This design was run with modified .lib files in place of the original ASAP7 PDK's. Gate delays, capacitances and power were changed (see the excerpt below), so these are not the results of the original ASAP7. The PDK's .lef, .gds and wire RC files are unchanged.

**src/rtl/ahb_params_pkg.sv**
```systemverilog
// Shared AHB parameters and enums for the slave-side SPLIT controller and arbiter.
// Latency: n/a (types and constants only).
// Backpressure: n/a.
package ahb_params_pkg;

    // Number of bus masters; width of HSPLIT and of the pending mask.
    localparam int NO_OF_MASTERS = 2;
    localparam int HMASTER_W     = 4;
    // Index width for a master number inside the controller (at least one bit).
    localparam int MST_IDX_W     = (NO_OF_MASTERS > 1) ? $clog2(NO_OF_MASTERS) : 1;

    // Defaults for the split controller timing knobs.
    localparam int MAX_WAIT_DEF    = 8;
    localparam int RSV_TIMEOUT_DEF = 16;

    typedef enum logic [1:0] {
        HTRANS_IDLE   = 2'b00,
        HTRANS_BUSY   = 2'b01,
        HTRANS_NONSEQ = 2'b10,
        HTRANS_SEQ    = 2'b11
    } htrans_e;

    typedef enum logic [1:0] {
        HRESP_OKAY  = 2'b00,
        HRESP_ERROR = 2'b01,
        HRESP_RETRY = 2'b10,
        HRESP_SPLIT = 2'b11
    } hresp_e;

    typedef enum logic [1:0] {
        ST_IDLE      = 2'b00,
        ST_DATA_WAIT = 2'b01,
        ST_RESP1     = 2'b10,
        ST_RESP2     = 2'b11
    } split_st_e;

    // True for transfer types that carry a real address phase.
    function automatic logic is_active_trans(input htrans_e t);
        return (t == HTRANS_NONSEQ) || (t == HTRANS_SEQ);
    endfunction

endpackage

```
**src/rtl/ahb_split_slave_ctrl_if.sv**
```systemverilog
// AHB slave-side signal bundle for the SPLIT controller (select, transfer, ready, response, split release).
// Latency: n/a (wiring only).
// Backpressure: HREADYOUT low stalls the bus; HSPLIT pulses let the arbiter regrant split masters.
// Ports: master modport drives HSEL/HTRANS/HREADY/HMASTER; slave modport drives HREADYOUT/HRESP/HSPLIT.
interface ahb_split_slave_ctrl_if;
    import ahb_params_pkg::*;

    logic                      HSEL;
    htrans_e                   HTRANS;
    logic                      HREADY;
    logic [HMASTER_W-1:0]      HMASTER;
    logic                      HREADYOUT;
    hresp_e                    HRESP;
    logic [NO_OF_MASTERS-1:0]  HSPLIT;

    modport master (
        output HSEL, HTRANS, HREADY, HMASTER,
        input  HREADYOUT, HRESP, HSPLIT
    );

    modport slave (
        input  HSEL, HTRANS, HREADY, HMASTER,
        output HREADYOUT, HRESP, HSPLIT
    );

endinterface

```
**src/rtl/ahb_split_slave_ctrl_rr_pick.sv**
```systemverilog
// Round-robin first-set-bit finder: searches mask upward from ptr with wrap.
// Latency: combinational, zero cycles.
// Backpressure: none; vld is low when mask is empty (idx is then 0).
// Ports: mask/ptr in, idx/vld out.
module rr_pick #(
    parameter int N = 2,
    parameter int W = (N > 1) ? $clog2(N) : 1
) (
    input  logic [N-1:0] mask,
    input  logic [W-1:0] ptr,
    output logic [W-1:0] idx,
    output logic         vld
);

    // Walk offsets from the far end back to ptr so the nearest set bit
    // (smallest offset from ptr) is the last one written and therefore wins.
    always_comb begin
        logic [W-1:0] pos;
        pos = '0;
        idx = '0;
        vld = 1'b0;
        for (int k = N - 1; k >= 0; k--) begin
            pos = W'((int'(ptr) + k) % N);
            if (mask[pos]) begin
                idx = pos;
                vld = 1'b1;
            end
        end
    end

endmodule

```
**src/rtl/ahb_split_slave_ctrl.sv**
```systemverilog
// SPLIT controller for one AHB slave fronting a single slow backend; owns HREADYOUT/HRESP/HSPLIT.
// Latency: accepted transfer starts the backend in the address cycle; ERROR/SPLIT answered as RESP1+RESP2.
// Backpressure: holds HREADYOUT low while waiting (max MAX_WAIT cycles), then SPLITs; split masters released round-robin.
// Ports: HCLK, HRESETn; ahb (slave modport); bk_busy/bk_done from backend, bk_start pulse to backend.
module ahb_split_slave_ctrl
    import ahb_params_pkg::*;
#(
    parameter int MAX_WAIT    = MAX_WAIT_DEF,
    parameter int RSV_TIMEOUT = RSV_TIMEOUT_DEF
) (
    input  logic                  HCLK,
    input  logic                  HRESETn,
    ahb_split_slave_ctrl_if.slave ahb,
    input  logic                  bk_busy,
    output logic                  bk_start,
    input  logic                  bk_done
);

    localparam int WCW = $clog2(MAX_WAIT + 1);
    localparam int RCW = $clog2(RSV_TIMEOUT + 1);
    localparam logic [NO_OF_MASTERS-1:0] ONE_HOT0 = NO_OF_MASTERS'(1);

    split_st_e                state, state_nxt;
    hresp_e                   resp_code, resp_code_nxt;
    logic [NO_OF_MASTERS-1:0] pend_mask;
    logic [MST_IDX_W-1:0]     rr_ptr;
    logic [MST_IDX_W-1:0]     owner;
    logic                     rsv_valid;
    logic [MST_IDX_W-1:0]     rsv_master;
    logic [RCW-1:0]           rsv_cnt;
    logic [WCW-1:0]           wait_cnt;
    logic [NO_OF_MASTERS-1:0] hsplit_q;

    logic                     accept;
    logic                     mst_ok;
    logic [MST_IDX_W-1:0]     mst_idx;
    logic                     rsv_block;
    logic                     wait_last;
    logic                     rsv_last;
    logic                     start_xfer;
    logic                     do_release;
    logic [NO_OF_MASTERS-1:0] pend_set;
    logic [MST_IDX_W-1:0]     pick_idx;
    logic                     pick_vld;
    logic                     hready_c;
    hresp_e                   hresp_c;

    assign accept    = ahb.HSEL && ahb.HREADY && is_active_trans(ahb.HTRANS);
    assign mst_ok    = ahb.HMASTER < HMASTER_W'(NO_OF_MASTERS);
    assign mst_idx   = ahb.HMASTER[MST_IDX_W-1:0];
    // A live reservation turns away every master except the one just released.
    assign rsv_block = rsv_valid && (ahb.HMASTER != HMASTER_W'(rsv_master));
    assign wait_last = (wait_cnt == WCW'(MAX_WAIT - 1));
    assign rsv_last  = (rsv_cnt == RCW'(RSV_TIMEOUT - 1));

    rr_pick #(
        .N (NO_OF_MASTERS),
        .W (MST_IDX_W)
    ) u_rr_pick (
        .mask (pend_mask),
        .ptr  (rr_ptr),
        .idx  (pick_idx),
        .vld  (pick_vld)
    );

    // ---------------------------------------------------------------
    // FSM state register
    // ---------------------------------------------------------------
    always_ff @(posedge HCLK or negedge HRESETn) begin
        if (!HRESETn) begin
            state     <= ST_IDLE;
            resp_code <= HRESP_OKAY;
        end else begin
            state     <= state_nxt;
            resp_code <= resp_code_nxt;
        end
    end

    // ---------------------------------------------------------------
    // FSM next-state and outputs
    // ---------------------------------------------------------------
    always_comb begin
        state_nxt     = state;
        resp_code_nxt = resp_code;
        start_xfer    = 1'b0;
        do_release    = 1'b0;
        pend_set      = '0;
        hready_c      = 1'b1;
        hresp_c       = HRESP_OKAY;

        unique case (state)
            ST_IDLE: begin
                if (accept) begin
                    if (!mst_ok) begin
                        state_nxt     = ST_RESP1;
                        resp_code_nxt = HRESP_ERROR;
                    end else if (bk_busy || rsv_block) begin
                        state_nxt     = ST_RESP1;
                        resp_code_nxt = HRESP_SPLIT;
                        pend_set      = ONE_HOT0 << mst_idx;
                    end else begin
                        start_xfer    = 1'b1;
                        state_nxt     = ST_DATA_WAIT;
                    end
                end else if (!bk_busy && !rsv_valid) begin
                    // Release only on a quiet cycle, so a master can never be
                    // split and released in the same cycle.
                    do_release = pick_vld;
                end
            end

            ST_DATA_WAIT: begin
                hready_c = 1'b0;
                if (bk_done) begin
                    state_nxt = ST_IDLE;
                end else if (wait_last) begin
                    state_nxt     = ST_RESP1;
                    resp_code_nxt = HRESP_SPLIT;
                    pend_set      = ONE_HOT0 << owner;
                end
            end

            ST_RESP1: begin
                hready_c  = 1'b0;
                hresp_c   = resp_code;
                state_nxt = ST_RESP2;
            end

            ST_RESP2: begin
                // Address phases seen here are cancelled by the master; ignore them.
                hready_c  = 1'b1;
                hresp_c   = resp_code;
                state_nxt = ST_IDLE;
            end

            default: state_nxt = ST_IDLE;
        endcase
    end

    // ---------------------------------------------------------------
    // Datapath: wait counter, owner, pending mask, release, reservation
    // ---------------------------------------------------------------
    always_ff @(posedge HCLK or negedge HRESETn) begin
        if (!HRESETn) begin
            wait_cnt   <= '0;
            owner      <= '0;
            pend_mask  <= '0;
            rr_ptr     <= '0;
            hsplit_q   <= '0;
            rsv_valid  <= 1'b0;
            rsv_master <= '0;
            rsv_cnt    <= '0;
        end else begin
            if (start_xfer || (state != ST_DATA_WAIT)) begin
                wait_cnt <= '0;
            end else begin
                wait_cnt <= wait_cnt + WCW'(1);
            end

            if (start_xfer) begin
                owner <= mst_idx;
            end

            pend_mask <= (pend_mask | pend_set)
                       & ~(do_release ? (ONE_HOT0 << pick_idx) : '0);

            hsplit_q <= do_release ? (ONE_HOT0 << pick_idx) : '0;

            if (do_release) begin
                rr_ptr <= (int'(pick_idx) == NO_OF_MASTERS - 1) ? '0
                                                                : pick_idx + MST_IDX_W'(1);
            end

            // An accepted transfer always belongs to the reserved master (or
            // no reservation exists), so it simply ends the reservation.
            if (start_xfer) begin
                rsv_valid <= 1'b0;
                rsv_cnt   <= '0;
            end else if (do_release) begin
                rsv_valid  <= 1'b1;
                rsv_master <= pick_idx;
                rsv_cnt    <= '0;
            end else if (rsv_valid) begin
                if (rsv_last) begin
                    rsv_valid <= 1'b0;
                    rsv_cnt   <= '0;
                end else begin
                    rsv_cnt <= rsv_cnt + RCW'(1);
                end
            end
        end
    end

    assign ahb.HREADYOUT = hready_c;
    assign ahb.HRESP     = hresp_c;
    assign ahb.HSPLIT    = hsplit_q;
    assign bk_start      = start_xfer;

endmodule

```
**src/flat_wrapper.sv**
```systemverilog
// flat-port wrapper written by rule: the top's interface ports become plain ports
module ahb_split_slave_ctrl_flat import ahb_params_pkg::*;
#(
    parameter int MAX_WAIT    = MAX_WAIT_DEF,
    parameter int RSV_TIMEOUT = RSV_TIMEOUT_DEF
)
  (HCLK, HRESETn, bk_busy, bk_start, bk_done, ahb_HSEL, ahb_HTRANS, ahb_HREADY, ahb_HMASTER, ahb_HREADYOUT, ahb_HRESP, ahb_HSPLIT);
  ahb_split_slave_ctrl_if ahb_i ();
  input  logic HCLK;
  input  logic HRESETn;
  input  logic bk_busy;
  output logic bk_start;
  input  logic bk_done;
  input wire logic [$bits(ahb_i.HSEL)-1:0] ahb_HSEL;
  input wire logic [$bits(ahb_i.HTRANS)-1:0] ahb_HTRANS;
  input wire logic [$bits(ahb_i.HREADY)-1:0] ahb_HREADY;
  input wire logic [$bits(ahb_i.HMASTER)-1:0] ahb_HMASTER;
  output wire logic [$bits(ahb_i.HREADYOUT)-1:0] ahb_HREADYOUT;
  output wire logic [$bits(ahb_i.HRESP)-1:0] ahb_HRESP;
  output wire logic [$bits(ahb_i.HSPLIT)-1:0] ahb_HSPLIT;
  assign ahb_i.HSEL = ahb_HSEL;
  assign ahb_i.HTRANS = ahb_HTRANS;
  assign ahb_i.HREADY = ahb_HREADY;
  assign ahb_i.HMASTER = ahb_HMASTER;
  assign ahb_HREADYOUT = ahb_i.HREADYOUT;
  assign ahb_HRESP = ahb_i.HRESP;
  assign ahb_HSPLIT = ahb_i.HSPLIT;
  ahb_split_slave_ctrl #(.MAX_WAIT(MAX_WAIT), .RSV_TIMEOUT(RSV_TIMEOUT)) u_core (.HCLK(HCLK), .HRESETn(HRESETn), .ahb(ahb_i), .bk_busy(bk_busy), .bk_start(bk_start), .bk_done(bk_done));
endmodule
```
**config.mk**
```make
export PLATFORM = asap7
export DESIGN_NAME = ahb_split_slave_ctrl_flat
export DESIGN_NICKNAME = d
export VERILOG_FILES = /design/src/rtl/ahb_params_pkg.sv /design/src/rtl/ahb_split_slave_ctrl_if.sv /design/src/rtl/ahb_split_slave_ctrl_rr_pick.sv /design/src/rtl/ahb_split_slave_ctrl.sv /design/src/flat_wrapper.sv
export SDC_FILE = /design/constraint.sdc
export NUM_CORES = 1
export LEC_CHECK = 0
export ABC_CLOCK_PERIOD_IN_PS = 280
export BC_NLDM_LIB_FILES = /design/modified/asap7sc7p5t_AO_RVT_FF_nldm_211120.lib /design/modified/asap7sc7p5t_INVBUF_RVT_FF_nldm_220122.lib /design/modified/asap7sc7p5t_OA_RVT_FF_nldm_211120.lib /design/modified/asap7sc7p5t_SIMPLE_RVT_FF_nldm_211120.lib /design/modified/asap7sc7p5t_SEQ_RVT_FF_nldm_220123.lib
export BUFFER_PORTS_ARGS = -buffer_cell BUFx2_ASAP7_75t_R
export CORE_ASPECT_RATIO = 1.75
export CORE_MARGIN = 1.5
export CORE_UTILIZATION = 56
export CORNER = BC
export DETAILED_ROUTE_END_ITERATION = 16
export PLACE_DENSITY = 0.81
export SYNTH_ARGS = -nofsm -noshare
export SYNTH_HDL_FRONTEND = slang
export SYNTH_SLANG_ARGS = --single-unit
```
**constraint.sdc**
```tcl
# times in ps, capacitances in fF
create_clock -name HCLK -period 280 [get_ports HCLK]
set_clock_uncertainty 10 [all_clocks]
set_input_delay 56 -clock HCLK [delete_from_list [all_inputs] [get_ports HCLK]]
set_output_delay 56 -clock HCLK [all_outputs]
set_load 5 [all_outputs]
```
**asap7_excerpts/config.mk**
```make
# Excerpt of asap7/config.mk
# A value set with ?= is a default, which the design's own settings replace.
export DONT_USE_CELLS          = *x1p*_ASAP7* *xp*_ASAP7*
export DONT_USE_CELLS          += SDF* ICG*
export IO_PLACER_H             ?= M4
export IO_PLACER_V             ?= M5
export PLACE_DENSITY ?= 0.60
export MIN_ROUTING_LAYER       ?= M2
export MIN_CLK_ROUTING_LAYER   ?= M4
export MAX_ROUTING_LAYER       ?= M7
```
**asap7_excerpts/tech.lef**
```lef
# Excerpt of asap7/lef/asap7_tech_1x_201209.lef
LAYER M1
  TYPE ROUTING ;
  DIRECTION VERTICAL ;
  PITCH 0.036 ;
  WIDTH 0.018 ;
END M1
LAYER M2
  TYPE ROUTING ;
  DIRECTION HORIZONTAL ;
  WIDTH 0.018 ;
  PITCH 0.045 0.036 ;
END M2
LAYER M3
  TYPE ROUTING ;
  DIRECTION VERTICAL ;
  PITCH 0.036 ;
  WIDTH 0.018 ;
END M3
LAYER M4
  TYPE ROUTING ;
  DIRECTION HORIZONTAL ;
  PITCH 0.048 ;
  WIDTH 0.024 ;
END M4
LAYER M5
  TYPE ROUTING ;
  DIRECTION VERTICAL ;
  PITCH 0.048 ;
  WIDTH 0.024 ;
END M5
LAYER M6
  TYPE ROUTING ;
  DIRECTION HORIZONTAL ;
  PITCH 0.064 ;
  WIDTH 0.032 ;
END M6
LAYER M7
  TYPE ROUTING ;
  DIRECTION VERTICAL ;
  PITCH 0.064 ;
  WIDTH 0.032 ;
  TYPE ROUTING ;
  DIRECTION VERTICAL ;
END M7
# Excerpt of asap7/lef/asap7sc7p5t_28_R_1x_220121a.lef
SITE asap7sc7p5t
  CLASS CORE ;
  SIZE 0.054 BY 0.270 ;
END asap7sc7p5t
```
**asap7_excerpts/setRC.tcl**
```tcl
# Excerpt of asap7/setRC.tcl
# Resistance in kohm and capacitance in fF, per um of wire. Final timing uses extracted values instead.
set_layer_rc -layer M2 -resistance 4.62311E-02 -capacitance 1.84542E-01
set_layer_rc -layer M3 -resistance 3.63251E-02 -capacitance 1.53955E-01
set_layer_rc -layer M4 -resistance 2.03083E-02 -capacitance 1.89434E-01
set_layer_rc -layer M5 -resistance 1.93005E-02 -capacitance 1.71593E-01
set_layer_rc -layer M6 -resistance 1.18619E-02 -capacitance 1.76146E-01
set_layer_rc -layer M7 -resistance 1.25311E-02 -capacitance 1.47030E-01
set_wire_rc -signal -resistance 3.23151E-02 -capacitance 1.73323E-01
set_wire_rc -clock -resistance 5.13971E-02 -capacitance 1.44549E-01
```
**asap7_excerpts/modified/cells.lib**
```liberty
/* Modified .lib (not the original ASAP7 values) */
/* An excerpt, not the whole library; the values are the modified ones that the flow read. Cells:
   for some kinds of gate, the type with the most instances after synthesis of the first run. Some
   cells of the worst setup path after synthesis of the first run are included. Delay tables are
   given for some arcs of that path, cut to the rows and columns near its slews and loads. Of an
   arc's conditions, only those that set its delay on the path are kept. Further tables are
   examples, with their first few index points only. Units and nominal conditions, the same in each
   file, are given once. Everything else is left out. */
/* /design/modified/asap7sc7p5t_AO_RVT_FF_nldm_211120.lib (modified) */
library (asap7sc7p5t_AO_RVT_FF_nldm_211120) {
  delay_model : table_lookup;
  capacitive_load_unit (1,ff);
  leakage_power_unit : "1pW";
  time_unit : "1ps";
  voltage_unit : "1V";
  nom_voltage : 0.77;
  lu_table_template (delay_template_7x7_x1) {
    variable_1 : input_net_transition;
    variable_2 : total_output_net_capacitance;
  }
  cell (AOI211x1_ASAP7_75t_R) {
    area : 0.17496;
    leakage_power () {
      value : 62.7474;
    }
    pin (Y) {
      direction : output;
      function : "(!A1 * !B * !C) + (!A2 * !B * !C)";
      timing () {
        related_pin : "A1";
        timing_sense : negative_unate;
        timing_type : combinational;
        cell_rise (delay_template_7x7_x1) {
          index_1 ("5, 10, 20");
          index_2 ("0.72, 1.44, 2.88");
          values ( \
            "12.4184, 15.9729, 23.0126", \
            "13.7738, 17.3447, 24.3957", \
            "15.7741, 19.6061, 26.7675" \
          );
        }
      }
    }
    pin (A1) {
      direction : input;
      capacitance : 1.28208;
      rise_capacitance : 1.26994;
      fall_capacitance : 1.28208;
    }
    pin (A2) {
      direction : input;
      capacitance : 1.3958;
      rise_capacitance : 1.37366;
      fall_capacitance : 1.3958;
    }
    pin (B) {
      direction : input;
      capacitance : 1.3651;
      rise_capacitance : 1.34227;
      fall_capacitance : 1.3651;
    }
    pin (C) {
      direction : input;
      capacitance : 1.48355;
      rise_capacitance : 1.48355;
      fall_capacitance : 1.48124;
    }
  }
}
/* /design/modified/asap7sc7p5t_INVBUF_RVT_FF_nldm_220122.lib (modified) */
library (asap7sc7p5t_INVBUF_RVT_FF_nldm_211120) {
  lu_table_template (delay_template_7x7_x1) {
    variable_1 : input_net_transition;
    variable_2 : total_output_net_capacitance;
  }
  cell (BUFx6f_ASAP7_75t_R) {
    area : 0.1458;
    leakage_power () {
      value : 284.414;
    }
    pin (Y) {
      direction : output;
      function : "A";
      timing () {
        related_pin : "A";
        timing_sense : positive_unate;
        timing_type : combinational;
        cell_rise (delay_template_7x7_x1) {
          index_1 ("5, 10, 20");
          index_2 ("2.88, 5.76, 11.52");
          values ( \
            "15.7632, 18.1584, 22.3003", \
            "17.9848, 20.3679, 24.4738", \
            "21.5595, 23.9701, 28.0938" \
          );
        }
      }
    }
    pin (A) {
      direction : input;
      capacitance : 1.43981;
      rise_capacitance : 1.43981;
      fall_capacitance : 1.43599;
    }
  }
  cell (INVx1_ASAP7_75t_R) {
    area : 0.04374;
    leakage_power () {
      value : 34.8993;
    }
    pin (Y) {
      direction : output;
      function : "!A";
      timing () {
        related_pin : "A";
        timing_sense : negative_unate;
        timing_type : combinational;
        cell_rise (delay_template_7x7_x1) {
          index_1 ("10, 20, 40");
          index_2 ("2.88, 5.76");
          values ( \
            "12.0847, 19.3803", \
            "15.4313, 22.7308", \
            "20.5831, 29.3843" \
          );
        }
      }
    }
    pin (A) {
      direction : input;
      capacitance : 0.738413;
      rise_capacitance : 0.738372;
      fall_capacitance : 0.738413;
    }
  }
}
/* /design/modified/asap7sc7p5t_OA_RVT_FF_nldm_211120.lib (modified) */
library (asap7sc7p5t_OA_RVT_FF_nldm_211120) {
  lu_table_template (delay_template_7x7_x1) {
    variable_1 : input_net_transition;
    variable_2 : total_output_net_capacitance;
  }
  power_lut_template (power_template_7x7_x1) {
    variable_1 : input_transition_time;
    variable_2 : total_output_net_capacitance;
  }
  cell (OAI21x1_ASAP7_75t_R) {
    area : 0.11664;
    leakage_power () {
      value : 186.812;
    }
    pin (Y) {
      direction : output;
      function : "(!A1 * !A2) + (!B)";
      internal_power () {
        related_pin : "B";
        when : "(!A1 * A2)";
        rise_power (power_template_7x7_x1) {
          index_1 ("5, 10");
          index_2 ("0.72, 1.44, 2.88");
          values ( \
            "0.336248, 0.34275, 0.351793", \
            "0.328459, 0.332382, 0.340672" \
          );
        }
      }
    }
    pin (A1) {
      direction : input;
      capacitance : 1.12768;
      rise_capacitance : 1.12768;
      fall_capacitance : 1.11468;
    }
    pin (A2) {
      direction : input;
      capacitance : 0.981817;
      rise_capacitance : 0.980625;
      fall_capacitance : 0.981817;
    }
    pin (B) {
      direction : input;
      capacitance : 1.25479;
      rise_capacitance : 1.25423;
      fall_capacitance : 1.25479;
    }
  }
  cell (OAI22x1_ASAP7_75t_R) {
    area : 0.1458;
    pin (Y) {
      direction : output;
      function : "(!A1 * !A2) + (!B1 * !B2)";
      timing () {
        related_pin : "B2";
        timing_sense : negative_unate;
        timing_type : combinational;
        when : "(A1 * A2 * !B1)";
        cell_rise (delay_template_7x7_x1) {
          index_1 ("5, 10, 20");
          index_2 ("2.88, 5.76");
          values ( \
            "21.615, 32.4486", \
            "23.8218, 34.6019", \
            "28.4175, 39.2612" \
          );
        }
      }
    }
    pin (A1) {
      direction : input;
      capacitance : 1.08985;
      rise_capacitance : 1.07497;
      fall_capacitance : 1.08985;
    }
    pin (A2) {
      direction : input;
      capacitance : 1.21502;
      rise_capacitance : 1.21502;
      fall_capacitance : 1.21415;
    }
    pin (B1) {
      direction : input;
      capacitance : 1.00499;
      rise_capacitance : 1.00374;
      fall_capacitance : 1.00499;
    }
    pin (B2) {
      direction : input;
      capacitance : 1.13683;
      rise_capacitance : 1.13683;
      fall_capacitance : 1.12186;
    }
  }
}
/* /design/modified/asap7sc7p5t_SIMPLE_RVT_FF_nldm_211120.lib (modified) */
library (asap7sc7p5t_SIMPLE_RVT_FF_nldm_250407) {
  lu_table_template (delay_template_7x7) {
    variable_1 : input_net_transition;
    variable_2 : total_output_net_capacitance;
  }
  power_lut_template (power_template_7x7) {
    variable_1 : input_transition_time;
    variable_2 : total_output_net_capacitance;
  }
  cell (AND3x1_ASAP7_75t_R) {
    area : 0.08748;
    cell_leakage_power : 119.937;
    leakage_power () {
      value : 119.937;
    }
    pin (Y) {
      direction : output;
      function : "(A * B * C)";
      timing () {
        related_pin : "A";
        timing_sense : positive_unate;
        timing_type : combinational;
        cell_rise (delay_template_7x7) {
          index_1 ("5, 10");
          index_2 ("0.72, 1.44, 2.88");
          values ( \
            "14.431, 16.7764, 20.7813", \
            "15.5814, 17.9138, 21.9125" \
          );
        }
      }
      internal_power () {
        related_pin : "C";
        rise_power (power_template_7x7) {
          index_1 ("5, 10, 20");
          index_2 ("0.72, 1.44, 2.88");
          values ( \
            "0.300564, 0.308726, 0.318576", \
            "0.291701, 0.299775, 0.309656", \
            "0.283478, 0.28876, 0.297562" \
          );
        }
      }
    }
    pin (A) {
      direction : input;
      capacitance : 0.757854;
      rise_capacitance : 0.75681;
      fall_capacitance : 0.757854;
    }
    pin (B) {
      direction : input;
      capacitance : 0.710439;
      rise_capacitance : 0.710439;
      fall_capacitance : 0.69748;
    }
    pin (C) {
      direction : input;
      capacitance : 0.748684;
      rise_capacitance : 0.748684;
      fall_capacitance : 0.734834;
    }
  }
  cell (NAND2x1_ASAP7_75t_R) {
    area : 0.08748;
    cell_leakage_power : 94.9296;
    leakage_power () {
      value : 94.9296;
    }
    pin (Y) {
      direction : output;
      function : "(!A) + (!B)";
      timing () {
        related_pin : "A";
        timing_sense : negative_unate;
        timing_type : combinational;
        cell_fall (delay_template_7x7) {
          index_1 ("40, 80");
          index_2 ("1.44, 2.88");
          values ( \
            "16.0617, 21.83", \
            "18.7055, 26.3467" \
          );
        }
      }
    }
    pin (A) {
      direction : input;
      capacitance : 1.01424;
      rise_capacitance : 1.01424;
      fall_capacitance : 0.982591;
    }
    pin (B) {
      direction : input;
      capacitance : 1.01572;
      rise_capacitance : 1.0142;
      fall_capacitance : 1.01572;
    }
  }
  cell (NOR2x1_ASAP7_75t_R) {
    area : 0.08748;
    cell_leakage_power : 64.6808;
    leakage_power () {
      value : 64.6808;
    }
    pin (Y) {
      direction : output;
      function : "(!A * !B)";
      timing () {
        related_pin : "A";
        timing_sense : negative_unate;
        timing_type : combinational;
        cell_rise (delay_template_7x7) {
          index_1 ("5, 10, 20");
          index_2 ("0.72, 1.44");
          values ( \
            "7.41358, 9.47765", \
            "8.74522, 10.8752", \
            "10.4608, 13.0003" \
          );
        }
      }
    }
    pin (A) {
      direction : input;
      capacitance : 0.99139;
      rise_capacitance : 0.958003;
      fall_capacitance : 0.99139;
    }
    pin (B) {
      direction : input;
      capacitance : 1.00481;
      rise_capacitance : 1.00481;
      fall_capacitance : 1.00303;
    }
  }
  cell (OR3x1_ASAP7_75t_R) {
    area : 0.08748;
    cell_leakage_power : 88.8242;
    leakage_power () {
      value : 88.8242;
    }
    pin (Y) {
      direction : output;
      function : "(A) + (B) + (C)";
    }
    pin (A) {
      direction : input;
      capacitance : 0.607936;
      rise_capacitance : 0.607936;
      fall_capacitance : 0.606794;
    }
    pin (B) {
      direction : input;
      capacitance : 0.570264;
      rise_capacitance : 0.559358;
      fall_capacitance : 0.570264;
    }
    pin (C) {
      direction : input;
      capacitance : 0.601029;
      rise_capacitance : 0.588842;
      fall_capacitance : 0.601029;
    }
  }
  cell (OR4x1_ASAP7_75t_R) {
    area : 0.10206;
    pin (Y) {
      direction : output;
      function : "(A) + (B) + (C) + (D)";
      timing () {
        related_pin : "D";
        timing_sense : positive_unate;
        timing_type : combinational;
        cell_fall (delay_template_7x7) {
          index_1 ("5, 10");
          index_2 ("1.44, 2.88");
          values ( \
            "34.5932, 40.3358", \
            "35.5606, 41.297" \
          );
        }
      }
    }
    pin (A) {
      direction : input;
      capacitance : 0.610945;
      rise_capacitance : 0.610945;
      fall_capacitance : 0.609503;
    }
    pin (B) {
      direction : input;
      capacitance : 0.57069;
      rise_capacitance : 0.559994;
      fall_capacitance : 0.57069;
    }
    pin (C) {
      direction : input;
      capacitance : 0.569471;
      rise_capacitance : 0.557689;
      fall_capacitance : 0.569471;
    }
    pin (D) {
      direction : input;
      capacitance : 0.586312;
      rise_capacitance : 0.573503;
      fall_capacitance : 0.586312;
    }
  }
  cell (TIEHIx1_ASAP7_75t_R) {
    area : 0.04374;
    cell_leakage_power : 0.821604;
    leakage_power () {
      value : 0.821604;
    }
    pin (H) {
      direction : output;
      function : "1";
    }
  }
  cell (XNOR2x2_ASAP7_75t_R) {
    area : 0.16038;
    cell_leakage_power : 151.278;
    leakage_power () {
      value : 151.278;
    }
    pin (Y) {
      direction : output;
      function : "(A * B) + (!A * !B)";
      timing () {
        related_pin : "A";
        timing_sense : non_unate;
        timing_type : combinational;
        cell_rise (delay_template_7x7) {
          index_1 ("5, 10, 20");
          index_2 ("1.44, 2.88, 5.76");
          values ( \
            "27.7853, 30.8236, 36.2785", \
            "29.3335, 32.3791, 37.8285", \
            "32.0433, 35.085, 40.5484" \
          );
        }
      }
    }
    pin (A) {
      direction : input;
      capacitance : 1.12553;
      rise_capacitance : 1.11886;
      fall_capacitance : 1.12553;
    }
    pin (B) {
      direction : input;
      capacitance : 1.05491;
      rise_capacitance : 1.05491;
      fall_capacitance : 0.954946;
    }
  }
}
/* /design/modified/asap7sc7p5t_SEQ_RVT_FF_nldm_220123.lib (modified) */
library (asap7sc7p5t_SEQ_RVT_FF_nldm_220123) {
  lu_table_template (delay_template_7x7) {
    variable_1 : input_net_transition;
    variable_2 : total_output_net_capacitance;
  }
  power_lut_template (passive_power_template_7x1) {
    variable_1 : input_transition_time;
  }
  cell (DFFASRHQNx1_ASAP7_75t_R) {
    area : 0.37908;
    leakage_power () {
      value : 293.633;
    }
    pin (QN) {
      direction : output;
      function : "IQN";
      timing () {
        related_pin : "CLK";
        timing_sense : non_unate;
        timing_type : rising_edge;
        cell_rise (delay_template_7x7) {
          index_1 ("5, 10");
          index_2 ("0.72, 1.44");
          values ( \
            "30.6634, 33.5949", \
            "31.921, 34.8608" \
          );
        }
      }
    }
    pin (CLK) {
      direction : input;
      capacitance : 0.593719;
      rise_capacitance : 0.593719;
      fall_capacitance : 0.59349;
      internal_power () {
        when : "(!D * !RESETN * !SETN * !QN)";
        rise_power (passive_power_template_7x1) {
          index_1 ("5, 10, 20");
          values ( \
            "0.28098, 0.276914, 0.272976" \
          );
        }
      }
    }
    pin (D) {
      direction : input;
      capacitance : 0.735646;
      rise_capacitance : 0.735646;
      fall_capacitance : 0.732203;
    }
    pin (RESETN) {
      direction : input;
      capacitance : 0.947433;
      rise_capacitance : 0.947433;
      fall_capacitance : 0.944358;
    }
    pin (SETN) {
      direction : input;
      capacitance : 1.37406;
      rise_capacitance : 1.37129;
      fall_capacitance : 1.37406;
    }
    ff (IQN,IQNN) {
      clear : "!SETN";
      clocked_on : "CLK";
      next_state : "!D";
      preset : "!RESETN";
    }
  }
}
```
The following results are with the modified .lib, not the original.
# The excerpt's cells in the synthesized netlist of the first run
# synth_cell_usage
lib_cell	count	area_um2
DFFASRHQNx1	21	7.961
INVx1	13	0.569
AND3x1	10	0.875
OAI21x1	6	0.700
OR3x1	5	0.437
NOR2x1	4	0.350
XNOR2x2	3	0.481
OR4x1	3	0.306
NAND2x1	3	0.262
AOI211x1	2	0.350
BUFx6f	1	0.146
OAI22x1	1	0.146
TIEHIx1	1	0.044
types not in the excerpt (16)	35	3.878
total	108	16.505

# Worst setup path after synthesis of the first run, arc by arc
# OpenSTA, ideal clock, no wires.
# synth_launch
kind	in2out
input_arrival_ps	56.0
# synth_path_arcs
lib_cell	arc	edges	input_slew_ps	fanout	load_fF	cell_delay_ps
OR4x1	D->Y	fall->fall	0.0	2	1.65	34.5
OAI22x1	B2->Y	fall->rise	18.0	4	2.99	27.9
NAND2x1	A->Y	rise->fall	41.3	3	2.20	19.2
INVx1	A->Y	fall->rise	24.2	1	5.00	22.1
# synth_path_end
arrival_time_ps	159.7
required_time_ps	214.0
setup_slack_ps	54.3

The following results are with the modified .lib, not the original.
==> results of run 1 <==
metal layers:
layer,up-vias,routed length (um)
M2,633,86
M7,-,0
M3,44,161
M6,0,0
M1,441,-
M4,8,24
M5,0,5
power by group:
group          switching, mW  leakage (nW)  internal, mW
registers             0.0471          3.60         0.129
logic                  0.119          9.96         0.119
clock network         0.0372         0.190        0.0184
Yosys cell counts (3+ instances only):
cell and count:
DFFASRHQNx1 21, INVx1 13, XNOR2x2 3, AND3x1 10, OR2x2 4, AND2x2 6, OR4x1 3, NOR2x1 4
NAND2x1 3, OAI21x1 6, OA211x2 4, OA21x2 5, OR3x1 5
path summary, 6_finish.rpt:
check                                          from                  end
worst max-delay path              u_core.rsv_master             bk_start
worst min-delay path                        HRESETn   u_core.wait_cnt[2]
worst max register to register   u_core.wait_cnt[0]  u_core.resp_code[1]
worst min register to register  u_core.resp_code[0]  u_core.resp_code[0]
max in group asynchronous                   HRESETn    u_core.rsv_cnt[0]
min in group HCLK               u_core.resp_code[0]  u_core.resp_code[0]
cell families after synthesis:
family | share of synthesized area [%]
XOR/XNOR | 4.86
flip-flops | 48.2
buffers and inverters | 4.33
AND/OR/NAND/NOR | 25.6
other | 0.265
AO/OA/AOI/OAI | 16.7
flip-flops by register name, indices dropped and copies added, names as in the netlist:
name / count
u_core.rsv_cnt: 5
u_core.wait_cnt: 4
u_core.ahb.HSPLIT: 2
u_core.pend_mask: 2
u_core.resp_code: 2
u_core.state: 2
u_core.owner: 1
u_core.rr_ptr: 1
u_core.rsv_master: 1
u_core.rsv_valid: 1
critical path: stages (launching register included):
cell and delay [ps]:
DFFASRHQNx1 43, XNOR2x2 39, OAI22x1 22, NAND2x1 20, INVx1 10, BUFx3 24
area by class of cell:
| class | instances | area (um^2) |
|---|---|---|
| Timing Repair Buffer | 20 | 1.53 |
| Tap cell | 52 | 1.52 |
| Inverter | 13 | 0.569 |
| Tie cell | 21 | 0.919 |
| Clock buffer | 4 | 0.292 |
| Fill cell | 144 | 7.86 |
| Sequential cell | 21 | 7.96 |
| Multi-Input combinational cell | 72 | 7.79 |
through the flow:
step / instance area [um^2] / cells
final: 20.6 / 203
after floorplan: 17.4 / 128
after CTS: 20.5 / 202
after global placement: 20.0 / 196
after detailed placement: 20.0 / 196
after global routing: 20.6 / 203
cell usage in the layout, fill, tap and decap left out:
master,n
AND2x2,6
AND3x1,10
AND4x1,1
AO21x1,2
AO221x1,1
AO22x2,1
AOI211x1,2
AOI21x1,1
BUFx2,19
BUFx3,5
DFFASRHQNx1,21
INVx1,13
NAND2x1,3
NAND2x2,1
NAND3x1,1
NOR2x1,4
NOR3x1,1
OA211x2,4
OA21x2,5
OAI21x1,6
OAI22x1,1
OR2x2,4
OR3x1,5
OR3x2,2
OR4x1,3
OR4x2,1
OR5x1,2
TIEHIx1,21
XNOR2x2,3
XOR2x2,2
what timing repair did:
item | 4_1_cts | 5_1_grt
setup endpoints to repair | 1 | 1
setup buffers | 2 | 1
resized for setup | 0 | 1
==> flow_metrics.tcl, run 1 <==
set metrics [dict create \
    irDropWorstVdd_mv 6.21 \
    fin_util_pct 72.4 \
    clock_latency_ps 51 \
    hold_violations 0 \
    crit_path_end_kind "output pin" \
    critPathKind "flop to output pin" \
    n_antenna_cell 0 \
    core-area_um2 28.4 \
    drv_cap 0 \
    grt_pass1_vias 1133 \
    drt-pass1-iter-count 3 \
    placement_rows 26 \
    drt_iter0_drc 27 \
    powerDensity_nw_per_um2 22800 \
    use_m2_pct 8.46 \
    num_vias 1126 \
    ys_seq_elements 21 \
    yosys_warnings 1 \
    design.die.area_um2 72.3 \
    grt_pass1_wl_um 470 \
    cts_sinks 21 \
    fmax_mhz 3620 \
    routed_wl_um 278 \
    startpoint_type "flop" \
    path_clk_slew_ps 40 \
    maxSlewHeadroom_pct 64.8 \
    synth_area_leaders "DFFASRHQNx1 (48%), AND3x1 (5.3%), OAI21x1 (4.2%)" \
    via_per_inst 5.55 \
    gp_congestion 0.535 \
    nNetsFinal 164 \
    cp.required_ps 214 \
    synth_top_area_share_pct 48.2 \
    post-route-min-period_ps 276 \
    drive_above_1_share_pct 35.1 \
    synth_ff_type "DFFASRHQNx1" \
    worst_ep_arrival_time_ps 210 \
    synthCells 108 \
    track_usage_pct 5.02 \
    period_share_pct 98.7 \
    ys_seq_area_share_pct 48.2 \
    root_buffer "BUFx2" \
    cp_max_fo 3 \
    ys_types 29 \
    synth-async-reset-ratio_pct 100 \
    postRouteAntennaNets 0 \
    slew_viol_final 0 \
    die_h_um 10.2 \
    holdWs_ps 14.9 \
    m3_usage_pct 12.0 \
    port_buffers 16 \
    die_x_um 7.10 \
    setup_viol 0 \
    initial_core_util_pct 58.1 \
    grt-ovfl-total 0 \
    grt_max_degree 22 \
    syn_avg_cell_area_um2 0.153 \
    drc 0 \
    grt_util_m4_pct 2.03 \
    numCtsBuffers 3 \
    wl_per_cell_um 1.37 \
    finalSetupTns_ps 0 \
    io_pins 18 \
    status "finished, final reports clean" \
    netlist_area_um2 16.5 \
    hold_path.class "input port to async pin" \
    htree_levels 1 \
    synth_largest_area_cell "DFFASRHQNx1" \
    cts_tree "done" \
    busiest_layer "M3" \
    regToRegSetupSlack_ps 48 \
    reg2reg_depth 4 \
    p_leak_nw 13.7 \
    worst_slew_pin_slew_ps 113 \
    worst_slack_ps 3.76 \
    place_hpwl_um 222 \
    area_growth_pct 24.6 \
    place_ws_ps 15.3 \
    power.total_uw 470 \
    cts_buffer_depth 2 \
    hold_buffers 0 \
]
Note: power is estimated with default switching activity, not from simulation.
==> run 2: changes to the inputs <==
--- a/config.mk
+++ b/config.mk
@@ -8,9 +8,11 @@
 export ABC_CLOCK_PERIOD_IN_PS = 280
 export BC_NLDM_LIB_FILES = /design/modified/asap7sc7p5t_AO_RVT_FF_nldm_211120.lib /design/modified/asap7sc7p5t_INVBUF_RVT_FF_nldm_220122.lib /design/modified/asap7sc7p5t_OA_RVT_FF_nldm_211120.lib /design/modified/asap7sc7p5t_SIMPLE_RVT_FF_nldm_211120.lib /design/modified/asap7sc7p5t_SEQ_RVT_FF_nldm_220123.lib
 export BUFFER_PORTS_ARGS = -buffer_cell BUFx2_ASAP7_75t_R
+export CELL_PAD_IN_SITES_DETAIL_PLACEMENT = 2
+export CELL_PAD_IN_SITES_GLOBAL_PLACEMENT = 2
 export CORE_ASPECT_RATIO = 1.75
 export CORE_MARGIN = 1.5
-export CORE_UTILIZATION = 56
+export CORE_UTILIZATION = 38
 export CORNER = BC
 export DETAILED_ROUTE_END_ITERATION = 16
 export PLACE_DENSITY = 0.81
The following results are with the modified .lib, not the original.
==> run 2 against run 1 <==
Die area up 29%; power down 1.1%; critical path depth unchanged; count of clock-buffer cells in the layout unchanged; sequential share of layout area down 0.22 points; first-iteration DRC count up 3.7%; sequential cell count unchanged; via count about the same; hold slack better by 2.4 ps; register-to-register slack worse by 2 ps; design area up 0.57%; critical path type unchanged.
==> flow_metrics.tcl, run 2 (synthesis results as in run 1) <==
set metrics [dict create \
    status "finished, final reports clean" \
    io_pins 18 \
    clock_latency_ps 51 \
    final_cell_mix "DFFASRHQNx1 (21), TIEHIx1 (21), BUFx2 (19), INVx1 (13), AND3x1 (10)" \
    hold_violations 0 \
    place_hpwl_um 270 \
    fmax_mhz 3600 \
    postRouteAntennaNets 0 \
    hold_buffers 0 \
    p_leak_nw 13.6 \
    htree_levels 1 \
    gp_congestion 0.511 \
    core-area_um2 41.6 \
    drc 0 \
    busiest_layer "M3" \
    largest_register "u_core.rsv_cnt" \
    reg_top3 "u_core.rsv_cnt x5, u_core.wait_cnt x4" \
    die_h_um 11.7 \
    cp_max_fo 3 \
    wl_per_cell_um 1.53 \
    grt_pass1_wl_um 536 \
    path_clk_slew_ps 40 \
    cts_buffer_depth 2 \
    grt_util_m4_pct 1.79 \
    drt-pass1-iter-count 2 \
    use_m2_pct 6.84 \
    num_vias 1127 \
    area_growth_pct 25.3 \
    drive_above_1_share_pct 34.2 \
    n_antenna_cell 0 \
    m3_usage_pct 10.6 \
    final_area_um2 20.7 \
    holdWs_ps 17.3 \
    track_usage_pct 4.29 \
    port_buffers 16 \
    crit_path_end_kind "output pin" \
    finalSetupTns_ps 0 \
    powerDensity_nw_per_um2 22500 \
    cts_sinks 21 \
    startpoint_type "flop" \
    root_buffer "BUFx2" \
    drv_cap 0 \
    critPathKind "flop to output pin" \
    setup_viol 0 \
    initial_core_util_pct 39.7 \
    slew_viol_final 0 \
    period_share_pct 99.2 \
    cts_tree "done" \
    drt_iter0_drc 28 \
    power.total_uw 464 \
    nNetsFinal 162 \
    hold_path.class "input port to async pin" \
    rsz0062_at_grt "yes" \
    routed_wl_um 323 \
    design.die.area_um2 93.5 \
    worst_ep_arrival_time_ps 212 \
    maxSlewHeadroom_pct 65.9 \
    via_per_inst 5.34 \
    cp.required_ps 214 \
    worst_slew_pin_slew_ps 109 \
    placement_rows 31 \
    grt-ovfl-total 0 \
    die_x_um 7.98 \
    grt_max_degree 22 \
    grt_pass1_vias 1172 \
    numCtsBuffers 3 \
    post-route-min-period_ps 278 \
    irDropWorstVdd_mv 6.47 \
    post_dp_cell_area_um2 20.3 \
    largest_reg_flops 5 \
]
==> run 2: changes by cell type in the layout (fill, tap and decap cells not counted), sizes merged <==
cell | previous run | this run
BUF | 24 | 22
==> run 2: layout make-up <==
| class | instances | area (um^2) |
|---|---|---|
| multi-input cells | 72 | 7.79 |
| well taps | 62 | 1.81 |
| tie cells | 21 | 0.919 |
| flip-flops and latches | 21 | 7.96 |
| inverters | 13 | 0.569 |
| clock buffers | 4 | 0.292 |
| repair buffers | 18 | 1.36 |
| fillers | 294 | 20.9 |
==> run 2: routing by layer <==
layer  share of wire [%]  routed length [um]
M2                    32                 103
M4                   7.4                  24
M6                     0                   0
M7                     0                   0
M5                   2.5                   8
M3                    58                 186
==> run 2: final timing paths <==
path	depth (start not counted)	startpoint	slack (ps)	end
worst max-delay path	5	u_core.rsv_master	2	bk_start
worst min-delay path	1	HRESETn	17	u_core.rr_ptr
worst max register to register	4	u_core.wait_cnt[0]	46	u_core.resp_code[1]
worst min register to register	1	u_core.resp_code[0]	27	u_core.resp_code[0]
max in group asynchronous	1	HRESETn	219	u_core.state[0]
min in group HCLK	1	u_core.resp_code[0]	27	u_core.resp_code[0]
==> run 2: per-stage QoR <==
stage	setup WS (ps)	util [%]	cells
CTS	0.796	49.8	211
global route	-6.68	49.8	211
global placement	14.9	48.8	206
finish	2.28	49.8	211
detailed placement	15.2	48.8	206
floorplan	54.3	-	128
==> run 2: worst max-delay path, cell delays in order, from the launching register on <==
cell	delay, ps
DFFASRHQNx1	44
XNOR2x2	40
OAI22x1	21
NAND2x1	20
INVx1	10
BUFx3	24
==> run 2: power breakdown <==
| group | total [mW] | leakage (nW) | internal, mW | switching, mW |
|---|---|---|---|---|
| clock | 0.0566 | 0.190 | 0.0184 | 0.0382 |
| sequential | 0.178 | 3.60 | 0.129 | 0.0482 |
| combinational | 0.230 | 9.80 | 0.112 | 0.118 |
==> run 2: what timing repair did <==
action                                  4_1_cts  5_1_grt
endpoints found under the setup margin        1        1
gates resized for setup                       1        0
pin swaps                                     0        0
setup buffers                                 1        0
==> run 3: changes to the inputs <==
--- a/config.mk
+++ b/config.mk
@@ -5,6 +5,7 @@
 export SDC_FILE = /design/constraint.sdc
 export NUM_CORES = 1
 export LEC_CHECK = 0
+export ABC_AREA = 1
 export ABC_CLOCK_PERIOD_IN_PS = 280
 export BC_NLDM_LIB_FILES = /design/modified/asap7sc7p5t_AO_RVT_FF_nldm_211120.lib /design/modified/asap7sc7p5t_INVBUF_RVT_FF_nldm_220122.lib /design/modified/asap7sc7p5t_OA_RVT_FF_nldm_211120.lib /design/modified/asap7sc7p5t_SIMPLE_RVT_FF_nldm_211120.lib /design/modified/asap7sc7p5t_SEQ_RVT_FF_nldm_220123.lib
 export BUFFER_PORTS_ARGS = -buffer_cell BUFx2_ASAP7_75t_R
@@ -12,7 +13,7 @@
 export CELL_PAD_IN_SITES_GLOBAL_PLACEMENT = 2
 export CORE_ASPECT_RATIO = 1.75
 export CORE_MARGIN = 1.5
-export CORE_UTILIZATION = 38
+export CORE_UTILIZATION = 37
 export CORNER = BC
 export DETAILED_ROUTE_END_ITERATION = 16
 export PLACE_DENSITY = 0.81
The following results are with the modified .lib, not the original.
==> run 3 against run 2 <==
Sequential share of layout area fell by 3.0 points; count of clock-buffer cells in the layout unchanged; critical endpoint unchanged; highest routed layer unchanged; fmax is 4.4% higher; worst setup slack gained 12 ps; power up 1.0%; global-route usage rose by 0.61 points; die area rose by 7.5%; largest power group unchanged.
==> flow_metrics.tcl, run 3 <==
set metrics [dict create \
    status "finished, final reports clean" \
    place_hpwl_um 320 \
    final_common_cell "NOR2x1" \
    drc 0 \
    synth_largest_area_cell "DFFASRHQNx1" \
    powerDensity_nw_per_um2 20900 \
    grt_pass1_vias 1298 \
    synth_top_area_share_pct 44.6 \
    cts_tree "done" \
    critPathLaunch "u_core.rsv_master" \
    initial_core_util_pct 38.6 \
    crit_end "bk_start" \
    clock_latency_ps 52 \
    path_clk_slew_ps 40 \
    core-area_um2 46.2 \
    routed_wl_um 388 \
    period_share_pct 95.0 \
    num_vias 1191 \
    track_usage_pct 4.90 \
    cp.required_ps 214 \
    synth_area_leaders "DFFASRHQNx1 (45%), NOR2x1 (14%), INVx1 (6.6%)" \
    area_growth_pct 25.7 \
    startpoint_type "flop" \
    reg_top3 "u_core.rsv_cnt x5, u_core.wait_cnt x4" \
    cts_sinks 21 \
    cp_slowest_cell "DFFASRHQNx1" \
    grt_pass1_wl_um 617 \
    p_clk_share_pct 12.1 \
    numCtsBuffers 3 \
    drt_iter0_drc 17 \
    cts_buffer_depth 2 \
    p_sw_uw 225 \
    setup_viol 0 \
    yosys_warnings 1 \
    largest_reg_flops 5 \
    n_antenna_cell 0 \
    fin_util_pct 48.6 \
    synth_ff_type "DFFASRHQNx1" \
    ys_seq_area_share_pct 44.6 \
    cp_max_fo 4 \
    drive_above_1_share_pct 29.4 \
    design.die.area_um2 101 \
    maxSlewHeadroom_pct 65.2 \
    io_pins 18 \
    synthCells 136 \
    placement_rows 33 \
    die_h_um 12.2 \
    netlist_area_um2 17.8 \
    drt-pass1-iter-count 2 \
    htree_levels 1 \
    worst-path-stages 6 \
    p_leak_nw 15.8 \
    power.internal_uw 245 \
    root_buffer "BUFx2" \
    swShare_pct 47.9 \
    crit_path_max_incr_delay_ps 47 \
    post-route-min-period_ps 266 \
    port_buffers 16 \
    finalSetupTns_ps 0 \
    worst_ep_arrival_time_ps 200 \
    worst_slew_pin_slew_ps 111 \
    syn_avg_cell_area_um2 0.131 \
    hold_violations 0 \
    synth_common_cells "NOR2x1 (28), INVx1 (27), DFFASRHQNx1 (21)" \
    grt-ovfl-total 0 \
    cp_cell_sequence "NOR2x1, NOR2x1, AND3x1, NOR2x2, NOR2x2, BUFx4f" \
    yosysMostFrequentCell "NOR2x1" \
    nNetsFinal 193 \
    gp_congestion 0.512 \
    synth-async-reset-ratio_pct 100 \
    drv_cap 0 \
    comb_power_share_pct 53.3 \
    ys_seq_elements 21 \
    ys_types 20 \
    critPathKind "flop to output pin" \
    final_area_um2 22.4 \
    largest_register "u_core.rsv_cnt" \
    crit_path_end_kind "output pin" \
    via_per_inst 4.84 \
    grt_max_degree 22 \
    irDropWorstVdd_mv 4.73 \
    fmax_mhz 3760 \
    fillCellCount 329 \
    pwr-share-seq_pct 34.6 \
    final_cell_mix "NOR2x1 (28), INVx1 (27), DFFASRHQNx1 (21), TIEHIx1 (21), BUFx2 (19)" \
    post_dp_cell_area_um2 21.7 \
    wl_per_cell_um 1.58 \
    slew_viol_final 0 \
    rsz0062_at_grt "no" \
    postRouteAntennaNets 0 \
    reg2reg_from "u_core.rsv_master" \
    cpLargestDelayFamily "simple AND/OR/NAND/NOR gates" \
    die_x_um 8.25 \
    reg2reg_depth 8 \
    hold_path.class "input port to async pin" \
    path_buf_inv 1 \
    r2r_end "u_core.rsv_cnt[4]" \
    regToRegSetupSlack_ps 82 \
]
run 3: cell count changes in the layout (fill, tap and decap cells not counted), moves of 4 or more:
cell | before | now
NOR2x1 | 4 | 28
INVx1 | 13 | 27
AND3x2 | 0 | 7
NAND2x1 | 3 | 8
NOR2x2 | 0 | 5
OR3x1 | 5 | 0
OA211x2 | 4 | 0
OAI21x1 | 6 | 2
OR2x2 | 4 | 0
run 3: through the flow:
step / cells / setup slack [ps] / power [mW] / hold slack [ps]
global placement: 237 / 23.3 / 0.399 / 25.8
global route: 246 / 7.06 / 0.488 / 19.3
floorplan: 156 / 79.2 / 0.371 / 24.7
finish: 246 / 14.1 / 0.469 / 17.7
CTS: 242 / 1.62 / 0.467 / 17.7
detailed placement: 237 / 20.9 / 0.407 / 28.1
run 3: how the worst min path moves through the flow:
stage	startpoint	end	slack, ps	depth (start not counted)
final	HRESETn	u_core.rr_ptr	18	1
after global placement	u_core.resp_code[0]	u_core.resp_code[0]	26	1
after detailed placement	u_core.resp_code[0]	u_core.resp_code[0]	28	1
after global routing	HRESETn	u_core.wait_cnt[3]	19	1
after floorplan	u_core.resp_code[0]	u_core.resp_code[0]	25	1
after CTS	HRESETn	u_core.rr_ptr	18	1
run 3: worst reg2reg max path, stage delays in order, from the launching register on:
cell and delay [ps]:
DFFASRHQNx1 48, NOR2x1 14, NOR2x1 9, AND3x1 14, NOR2x2 15, NOR2x2 17
BUFx3 26, NOR2x2 13, AND3x2 21
run 3: power by group through the flow:
stage / clock network (mW) / logic (mW) / registers [mW]
after floorplan: 0 / 0.212 / 0.158
after global placement: 0 / 0.229 / 0.170
after detailed placement: 0 / 0.235 / 0.172
after CTS: 0.0576 / 0.247 / 0.163
after global routing: 0.0597 / 0.263 / 0.166
final: 0.0568 / 0.250 / 0.162
run 3: layout make-up:
class	count	area, um^2	share of cell area (%)
multi-input combinational	82	8.27	36.8
sequential	21	7.96	35.5
inverter	31	1.43	6.37
timing repair buffer	21	1.65	7.34
tap	66	1.92	8.58
tie	21	0.919	4.09
clock buffer	4	0.292	1.30
run 3: what timing repair did:
item	4_1_cts	5_1_grt
setup buffers	1	4
gates resized for setup	1	1
setup endpoints to repair	1	1
hold buffers	0	0
pin swaps	0	1
hold endpoints to repair	0	0
run 3: cells by family after synthesis:
kind of cell / count (synthesis) / synth area share [%]
AND/OR/NAND/NOR: 71 / 39.4
buffers and inverters: 32 / 8.82
flip-flops: 21 / 44.6
AO/OA/AOI/OAI: 10 / 6.05
XOR/XNOR: 1 / 0.899
other: 1 / 0.245
run 3: per-layer routing:
metal	global-route usage, %	routed length (um)	up-vias
M4	1.43	22	11
M3	12.6	238	40
M2	7.58	114	667
M7	0	0	-
M5	1.56	13	0
M1	-	-	473
M6	0	0	0
